==> config.mk <==
export PLATFORM = asap7
export DESIGN_NAME = pll_drp_seq
export DESIGN_NICKNAME = d
export VERILOG_FILES = /design/src/rtl/pll_drp_seq.sv
export SDC_FILE = /design/constraint.sdc
export NUM_CORES = 1
export LEC_CHECK = 0
export BUFFER_PORTS_ARGS = -buffer_cell BUFx4_ASAP7_75t_R
export CORE_AREA = 1 1 23 23.2
export CORNER = TC
export CTS_CLUSTER_SIZE = 8
export DETAILED_ROUTE_END_ITERATION = 10
export DIE_AREA = 0 0 24 24.2
export PLACE_DENSITY = 0.9
export SETUP_SLACK_MARGIN = 50.0
export SYNTH_ARGS = -nofsm -noshare
export SYNTH_HDL_FRONTEND = slang
export SYNTH_SLANG_ARGS = --single-unit
==> constraint.sdc <==
# times in ps, capacitances in fF
create_clock -name DCLK -period 1650 [get_ports DCLK]
set_input_delay 165 -clock DCLK [delete_from_list [all_inputs] [get_ports DCLK]]
set_output_delay 165 -clock DCLK [all_outputs]
set_load 1 [all_outputs]
==> src/rtl/pll_drp_seq.sv <==
// PLL dynamic-reconfiguration sequencer: read-modify-write of up to 8 DRP registers with PLL held in reset.
// Optional DRDY watchdog enabled by defining PLL_DRP_SEQ_TIMEOUT_EN.
module pll_drp_seq #(
    parameter int DRDY_TIMEOUT = 64,
    parameter int RST_HOLD     = 4
) (
    input  logic        DCLK,
    input  logic        RST,
    input  logic        START,
    input  logic        CFG_WE,
    input  logic [2:0]  CFG_IDX,
    input  logic [6:0]  CFG_ADDR,
    input  logic [15:0] CFG_MASK,
    input  logic [15:0] CFG_VALUE,
    input  logic [3:0]  CFG_COUNT,
    output logic [6:0]  DADDR,
    output logic        DEN,
    output logic        DWE,
    output logic [15:0] DI,
    input  logic [15:0] DO,
    input  logic        DRDY,
    output logic        PLL_RST,
    input  logic        LOCKED,
    output logic        BUSY,
    output logic        DONE,
    output logic        ERROR
);

    if (DRDY_TIMEOUT < 4 || DRDY_TIMEOUT > 1023) begin : g_bad_timeout
        $error("pll_drp_seq: DRDY_TIMEOUT must be 4..1023");
    end
    if (RST_HOLD < 1 || RST_HOLD > 255) begin : g_bad_hold
        $error("pll_drp_seq: RST_HOLD must be 1..255");
    end

    localparam logic [7:0] HOLD_LAST = 8'(RST_HOLD - 1);

    typedef enum logic [2:0] {
        IDLE,
        RD,
        RD_WAIT,
        WR,
        WR_WAIT,
        HOLD,
        LOCK_WAIT
    } state_t;

    state_t      state_q, state_d;
    logic [2:0]  idx_q, idx_d;
    logic [3:0]  n_q, n_d;
    logic [7:0]  cnt_q, cnt_d;
    logic        den_q, den_d;
    logic        dwe_q, dwe_d;
    logic [6:0]  daddr_q, daddr_d;
    logic [15:0] di_q, di_d;
    logic        pll_rst_q, pll_rst_d;
    logic        busy_q, busy_d;
    logic        done_q, done_d;

    logic [6:0]  addr_q  [8];
    logic [6:0]  addr_d  [8];
    logic [15:0] mask_q  [8];
    logic [15:0] mask_d  [8];
    logic [15:0] value_q [8];
    logic [15:0] value_d [8];

    logic [3:0]  cfg_n;

    assign cfg_n = (CFG_COUNT > 4'd8) ? 4'd8 : CFG_COUNT;

    // Configuration table
    always_comb begin
        for (int unsigned i = 0; i < 8; i++) begin
            addr_d[i]  = addr_q[i];
            mask_d[i]  = mask_q[i];
            value_d[i] = value_q[i];
        end
        if (CFG_WE && !busy_q) begin
            addr_d[CFG_IDX]  = CFG_ADDR;
            mask_d[CFG_IDX]  = CFG_MASK;
            value_d[CFG_IDX] = CFG_VALUE;
        end
    end

    always_ff @(posedge DCLK or posedge RST) begin
        if (RST) begin
            for (int unsigned i = 0; i < 8; i++) begin
                addr_q[i]  <= '0;
                mask_q[i]  <= '0;
                value_q[i] <= '0;
            end
        end else begin
            for (int unsigned i = 0; i < 8; i++) begin
                addr_q[i]  <= addr_d[i];
                mask_q[i]  <= mask_d[i];
                value_q[i] <= value_d[i];
            end
        end
    end

`ifdef PLL_DRP_SEQ_TIMEOUT_EN
    localparam logic [9:0] WD_LAST = 10'(DRDY_TIMEOUT - 1);

    logic [9:0] wd_q, wd_d;
    logic       error_q, error_d;
    logic       wd_expired;

    // Watchdog restarts whenever the FSM leaves a wait state.
    always_comb begin
        wd_d = '0;
        if (state_q == RD_WAIT || state_q == WR_WAIT) begin
            wd_d = wd_q + 10'd1;
        end
    end

    assign wd_expired = (wd_q == WD_LAST);

    always_ff @(posedge DCLK or posedge RST) begin
        if (RST) begin
            wd_q    <= '0;
            error_q <= 1'b0;
        end else begin
            wd_q    <= wd_d;
            error_q <= error_d;
        end
    end

    assign ERROR = error_q;
`else
    assign ERROR = 1'b0;
`endif

    // Sequencer next-state and registered outputs. DEN/DWE/DADDR are set on
    // the edge that enters RD/WR so they are valid for the whole access cycle.
    always_comb begin
        state_d   = state_q;
        idx_d     = idx_q;
        n_d       = n_q;
        cnt_d     = cnt_q;
        den_d     = 1'b0;
        dwe_d     = 1'b0;
        daddr_d   = daddr_q;
        di_d      = di_q;
        pll_rst_d = pll_rst_q;
        busy_d    = busy_q;
        done_d    = 1'b0;
`ifdef PLL_DRP_SEQ_TIMEOUT_EN
        error_d   = error_q;
`endif

        unique case (state_q)
            IDLE: begin
                if (START) begin
`ifdef PLL_DRP_SEQ_TIMEOUT_EN
                    error_d = 1'b0;
`endif
                    if (cfg_n != 4'd0) begin
                        n_d       = cfg_n;
                        idx_d     = '0;
                        busy_d    = 1'b1;
                        pll_rst_d = 1'b1;
                        den_d     = 1'b1;
                        daddr_d   = addr_q[0];
                        state_d   = RD;
                    end else begin
                        done_d = 1'b1;
                    end
                end
            end
            RD: begin
                state_d = RD_WAIT;
            end
            RD_WAIT: begin
                if (DRDY) begin
                    di_d    = (DO & mask_q[idx_q]) | (value_q[idx_q] & ~mask_q[idx_q]);
                    den_d   = 1'b1;
                    dwe_d   = 1'b1;
                    daddr_d = addr_q[idx_q];
                    state_d = WR;
                end
`ifdef PLL_DRP_SEQ_TIMEOUT_EN
                else if (wd_expired) begin
                    error_d   = 1'b1;
                    pll_rst_d = 1'b0;
                    busy_d    = 1'b0;
                    state_d   = IDLE;
                end
`endif
            end
            WR: begin
                state_d = WR_WAIT;
            end
            WR_WAIT: begin
                if (DRDY) begin
                    if ({1'b0, idx_q} < (n_q - 4'd1)) begin
                        idx_d   = idx_q + 3'd1;
                        den_d   = 1'b1;
                        daddr_d = addr_q[idx_d];
                        state_d = RD;
                    end else begin
                        cnt_d   = '0;
                        state_d = HOLD;
                    end
                end
`ifdef PLL_DRP_SEQ_TIMEOUT_EN
                else if (wd_expired) begin
                    error_d   = 1'b1;
                    pll_rst_d = 1'b0;
                    busy_d    = 1'b0;
                    state_d   = IDLE;
                end
`endif
            end
            HOLD: begin
                if (cnt_q == HOLD_LAST) begin
                    cnt_d     = '0;
                    pll_rst_d = 1'b0;
                    state_d   = LOCK_WAIT;
                end else begin
                    cnt_d = cnt_q + 8'd1;
                end
            end
            LOCK_WAIT: begin
                // cnt_q == 0 marks the first LOCK_WAIT cycle, where LOCKED may be stale.
                if (cnt_q == 8'd0) begin
                    cnt_d = 8'd1;
                end else if (LOCKED) begin
                    done_d  = 1'b1;
                    busy_d  = 1'b0;
                    state_d = IDLE;
                end
            end
            default: begin
                state_d = IDLE;
            end
        endcase
    end

    always_ff @(posedge DCLK or posedge RST) begin
        if (RST) begin
            state_q   <= IDLE;
            idx_q     <= '0;
            n_q       <= '0;
            cnt_q     <= '0;
            den_q     <= 1'b0;
            dwe_q     <= 1'b0;
            daddr_q   <= '0;
            di_q      <= '0;
            pll_rst_q <= 1'b0;
            busy_q    <= 1'b0;
            done_q    <= 1'b0;
        end else begin
            state_q   <= state_d;
            idx_q     <= idx_d;
            n_q       <= n_d;
            cnt_q     <= cnt_d;
            den_q     <= den_d;
            dwe_q     <= dwe_d;
            daddr_q   <= daddr_d;
            di_q      <= di_d;
            pll_rst_q <= pll_rst_d;
            busy_q    <= busy_d;
            done_q    <= done_d;
        end
    end

    assign DADDR   = daddr_q;
    assign DEN     = den_q;
    assign DWE     = dwe_q;
    assign DI      = di_q;
    assign PLL_RST = pll_rst_q;
    assign BUSY    = busy_q;
    assign DONE    = done_q;

endmodule

==> results of run 1 <==
[routing by layer]
| layer | wire, µm | vias to the layer above | global-route usage |
|---|---|---|---|
| M7 | 0 | - | 0 |
| M6 | 0 | 0 | 0 |
| M5 | 219 | 0 | 0.0338 |
| M4 | 826 | 167 | 0.0296 |
| M3 | 3140 | 1571 | 0.268 |
| M2 | 1860 | 11000 | 0.282 |
| M1 | - | 7134 | - |
[sequential cells by signal (all words and copies together), names as in the netlist, 4 cells and up]
signal   flops
cnt_q        8
DADDR        7
DI          16
mask_q     128
n_q          4
value_q    128
addr_q      56
[area by class of cell]
cell class,count,share of cell area
timing repair buffer,121,0.0382
multi-input combinational,1297,0.395
clock buffer,52,0.0490
tap,162,0.0146
tie,359,0.0487
inverter,219,0.0300
sequential,358,0.421
clock inverter,2,0.00344
[cells by family (layout without fill, tap and decap cells)]
group                  count (synthesis)  count (layout)  share of synthesized area
buffers and inverters                368             394                     0.0771
other                                  2             359                   0.000307
AO/OA/AOI/OAI                        636             636                      0.241
AND/OR/NAND/NOR                      658             658                      0.204
XOR/XNOR                               3               3                    0.00169
flip-flops                           358             358                      0.476
[per-stage QoR]
| stage | utilization | cell area, µm² | worst slack [ps] | hold slack, ps |
|---|---|---|---|---|
| floorplan | - | 301 | 490 | 66.9 |
| global placement | 0.637 | 306 | 1116 | 69.8 |
| detailed placement | 0.637 | 306 | 1109 | 70.1 |
| CTS | 0.673 | 323 | 1155 | 70.2 |
| global route | 0.673 | 323 | 1124 | 71.4 |
| finish | 0.673 | 323 | 1118 | 70.2 |
[critical path: stages (launching register included)]
cell         delay, ps
DFFASRHQNx1         65
BUFx6f              71
BUFx6f              74
NAND2x1             25
OA211x2             51
OR4x1               36
OA211x2             36
OR3x1               33
OA21x2              20
[cell usage in the layout (no fill, tap or decap), drive strengths merged, types with 6 or more instances in the layout]
cell type / n
NOR2: 34
OA21: 353
OAI21: 10
NAND2: 492
BUF: 173
AO21: 42
TIEHI: 358
AND4: 7
AOI21: 11
DFFASRHQN: 358
OA211: 191
OR3: 47
INV: 219
AO32: 6
OR4: 34
AO22: 9
AND2: 18
AND3: 20
[path summary, 6_finish.rpt]
path | from | end | cells after the start
hold reg to reg | value_q[1]$_DFFE_PP0P_ | value_q[1]$_DFFE_PP0P_ | 2
min in group asynchronous | RST | cnt_q[4]$_DFFE_PP0P_ | 2
setup reg to reg | idx_q[1]$_DFFE_PP0P_ | DI[2]$_DFFE_PP0P_ | 8
hold / removal | value_q[1]$_DFFE_PP0P_ | value_q[1]$_DFFE_PP0P_ | 2
max in group asynchronous | RST | DWE$_DFF_PP0_ | 4
setup / recovery | idx_q[1]$_DFFE_PP0P_ | DI[2]$_DFFE_PP0P_ | 8
[cell usage after synthesis (all sizes together), types with 18 or more instances]
cell	count	area, µm²
OR4	34	3.47
AO21	42	3.67
NOR2	34	2.97
INV	219	9.64
OA211	191	22.3
AND2	18	1.57
NAND2	492	43.0
OR3	47	4.11
AND3	20	1.75
BUF	149	12.3
DFFASRHQN	358	136
OA21	353	36.0
[power by group through the flow]
stage	Sequential (W)	Combinational, W	Clock, W
global route	0.000541	0.000662	0.000330
CTS	0.000533	0.000630	0.000319
floorplan	0.000527	0.000583	0
finish	0.000534	0.000635	0.000319
global placement	0.000533	0.000615	0
detailed placement	0.000536	0.000626	0
==> flow_summary.ini, run 1 <==
[critical_path]
regToRegSetupSlack_ps = 1118
critPathKind = flip-flop to flip-flop
cp_max_fo = 123
crit_required_ps = 1739
crit_path_start_kind = flip-flop
arrival_ps = 621
end_kind = flip-flop

[floorplanning]
die_w_um = 24
pin_count = 97
initial_utilization = 0.595
die_area_um2 = 581
die_h_um = 24.2
core_area_um2 = 479
rows = 81

[detailed_routing]
drc = 0
drt-total-wl_mm = 6.04
ant_nets = 0
first_pass_iters = 6
avgViaCountPerCell = 7.74
dr.first_iter.drc_count = 579
wl_per_cell_um = 2.35
vias = 19900

[grt]
overflow = 0
grt_pass1_wl_mm = 9.58
grt_util_all_layers = 0.125
grt_pass1_vias = 18400
grt_max_degree = 124

[sta]
rsz0062_at_grt = no
fin_crit_ps = 532
finalMaxSlewViolations = 0
max_freq_ghz = 1.88
fin_crit_sh = 0.323
slew-limit-headroom = 0.106
skew_ps = 10.8
worstMarginPinSlew_ps = 286
hold_viol_final = 0
finalSetupTns_ps = 0
setup_viol = 0

[synthesis]
yosysUniqueCellTypes = 37
ys_seq_area_frac = 0.476
ys_dominant_reg_cell = DFFASRHQNx1
yosys_warnings = 1
netlist_area_um2 = 285
async_reset_ff_frac = 1.00
avgSynthCellArea_um2 = 0.141
ys_seq_elements = 358
netlist_instances = 2025

[power_and_ir_drop]
power_frac_seq = 0.359
switching_share = 0.335
p_clk_frac = 0.214
total_leakage_power_nw = 236
p_int_w = 0.000989
power_w = 0.00149
ir_drop_v = 0.00388
switching_power_w = 0.000499
p_per_area_nw_per_um2 = 4610
pwr-share-comb = 0.427

[layout]
regArea_um2 = 136
stdcell_count = 2570
drive_above_1_share = 0.315
syn_to_final_growth_pct = 13.1
filler_cell_count = 2125
finalNetCount = 2474
insertedDiodeCount = 0
multi_input_area_um2 = 127

[place]
globalplace.congestion = 0.556
dp_hpwl_mm = 3.82
port_buffers = 95
placedCellCount = 2516

[clock_tree]
cts_max_path_buffers = 3
clk_latency_ps = 102
post-cts-setup-buffer-count = 0
cts.clk_slew.worst_paths_ps = 11
cts.sinks = 358
cts_tree = done
ctsResizeCount = 0
cts_made_buffers = 50
htreeDepth = 2
cts-root-buf = BUFx8
cts.hold.buffers_added = 0

[run]
drv_cap = 0

[run_status]
outcome = finished, final reports clean

[hold_path]
hp-class = flip-flop to flip-flop
Note: power is estimated with default switching activity, not from simulation.
==> run 2, diff against run 1 <==
- CORE_AREA: 1 1 23 23.2 -> 1 1 23.7 23.9
- DIE_AREA: 0 0 24 24.2 -> 0 0 24.7 24.9
- PLACE_DENSITY: 0.9 -> 0.89
- clock period: 1650 -> 455 ps (I/O delays scaled with it)
==> run 2 against run 1 <==
Against the previous run:
- combinational power increased to 3.7 times the previous value
- routed wire length increased by 3.0%
- first-iteration DRC count increased by 13%
- non-clock buffer count increased by 84
- clock-buffer cell count unchanged
- via count increased by 2.9%
- power increased to 3.6 times the previous value
- utilization decreased by 3.0 points
- the flow now finishes with violations (slew limit)
- register-to-register slack got worse by 1100 ps
- setup slack got worse by 1100 ps
- sequential share of layout area decreased by 0.93 points
- maximum frequency increased by 37%
==> flow_summary.ini, run 2 (synthesis gave the netlist of run 1 again) <==
[run_status]
outcome = complete, but fails checks
failed_checks = slew limit

[grt]
overflow = 0
grt_max_degree = 150
grt_util_all_layers = 0.121
grt_pass1_vias = 18700
grt_pass1_wl_mm = 9.79

[clock_tree]
ctsResizeCount = 0
cts_tree = done
cts.sinks = 358
cts.clk_slew.worst_paths_ps = 11
htreeDepth = 2
clk_latency_ps = 100
cts_made_buffers = 50
cts_max_path_buffers = 3
cts-root-buf = BUFx8

[layout]
largestRegisters = mask_q x128, value_q x128, addr_q x56
regArea_um2 = 136
layout_common_cells = NAND2x1 (492), DFFASRHQNx1 (358), TIEHIx1 (358)
multi_input_area_um2 = 127
finalNetCount = 2558
filler_cell_count = 2293
drive_above_1_share = 0.338
insertedDiodeCount = 0
layout_commonest_cell = NAND2x1
syn_to_final_growth_pct = 15.6

[sta]
setup_slack_ps = 66.4
worstMarginPinSlew_ps = 346
slew-limit-headroom = -0.0799
skew_ps = 10.4
rsz0062_at_grt = no
max_freq_ghz = 2.57
setup_viol = 0
hold_viol_final = 0
hold_slack_ps = 3.75
fin_crit_sh = 0.854
finalSetupTns_ps = 0
fin_crit_ps = 389
finalMaxSlewViolations = 35

[place]
post-place-ws_ps = 92.7
globalplace.congestion = 0.563
port_buffers = 95
dp_hpwl_mm = 3.72

[critical_path]
crit_required_ps = 541
cp_top_family = compound AO/OA/AOI/OAI gates
end_kind = flip-flop
path_cells = BUFx24, OA211x2, OR4x1, OA211x2, OR3x1, OA21x2
arrival_ps = 475
critPathKind = flip-flop to flip-flop
crit_path_start_kind = flip-flop
worst_path_max_delay_cell = DFFASRHQNx1
crit_path_max_incr_delay_ps = 76
cp_max_fo = 114
cp_common_cell = OA211x2
path_buf_inv = 1

[floorplanning]
die_area_um2 = 615
die_w_um = 24.7
pin_count = 97
rows = 84
initial_utilization = 0.556
core_area_um2 = 513
die_h_um = 24.9

[detailed_routing]
drt-total-wl_mm = 6.23
vias = 20500
dr.first_iter.drc_count = 653
wl_per_cell_um = 2.34
ant_nets = 0
drc = 0
avgViaCountPerCell = 7.69
first_pass_iters = 4

[power_and_ir_drop]
p_per_area_nw_per_um2 = 16400
ir_drop_v = 0.00683
total_leakage_power_nw = 245

[run]
drv_cap = 0

[hold_path]
hp-class = input pin to flip-flop
[run 2: changes by cell type in the layout (fill, tap and decap cells not counted), sizes merged]
cell	previous run	this run
BUF	173	257
CKINVDC	2	1
INV	219	220
[run 2: report_power, final]
part           switching (W)  internal, W
logic                0.00105      0.00130
registers           0.000360      0.00158
clock network       0.000406     0.000736
[run 2: worst reg2reg max path, stage by stage (launching register included)]
cell and delay, ps:
DFFASRHQNx1 76, BUFx24 45, OA211x2 137, OR4x1 34, OA211x2 35, OR3x1 30
OA21x2 18
[run 2: final timing paths]
check | startpoint | to | cells past startpoint | slack (ps)
max reg2reg | idx_q[1]$_DFFE_PP0P_ | DI[0]$_DFFE_PP0P_ | 6 | 66
min reg2reg | addr_q[15]$_DFFE_PP0P_ | addr_q[15]$_DFFE_PP0P_ | 2 | 71
min in group asynchronous | RST | DI[15]$_DFFE_PP0P_ | 5 | 20
min | CFG_MASK[9] | mask_q[73]$_DFFE_PP0P_ | 3 | 4
max in group asynchronous | RST | value_q[40]$_DFFE_PP0P_ | 6 | 266
max | idx_q[1]$_DFFE_PP0P_ | DI[0]$_DFFE_PP0P_ | 6 | 66
[run 2: metrics by stage]
step / util / power (W) / std cells / cell area, µm²
after floorplan: - / 0.00400 / 2382 / 301
after global placement: 0.599 / 0.00419 / 2524 / 307
after detailed placement: 0.599 / 0.00424 / 2524 / 307
after CTS: 0.641 / 0.00539 / 2649 / 329
after global routing: 0.643 / 0.00558 / 2660 / 330
final: 0.643 / 0.00542 / 2660 / 330
[run 2: repair_timing]
item / in CTS / in global routing
endpoints found under the hold margin: 340 / 24
setup buffers: 0 / 1
hold buffers: 71 / 10
endpoints found under the setup margin: 0 / 3
[run 2: area by class of cell]
| class | instances | area share |
|---|---|---|
| sequential | 358 | 0.411 |
| multi-input combinational | 1297 | 0.387 |
| timing repair buffer | 205 | 0.0601 |
| clock buffer | 52 | 0.0479 |
| tie | 359 | 0.0476 |
| inverter | 219 | 0.0297 |
| tap | 168 | 0.0149 |
| clock inverter | 2 | 0.00177 |
[run 2: layer usage]
layer / up-vias / routed length, µm / GRT usage
M1: 7302 / - / -
M2: 11300 / 1950 / 0.287
M3: 1740 / 3180 / 0.255
M4: 145 / 962 / 0.0302
M5: 4 / 136 / 0.0228
M6: 0 / 2 / 0
M7: - / 0 / 0
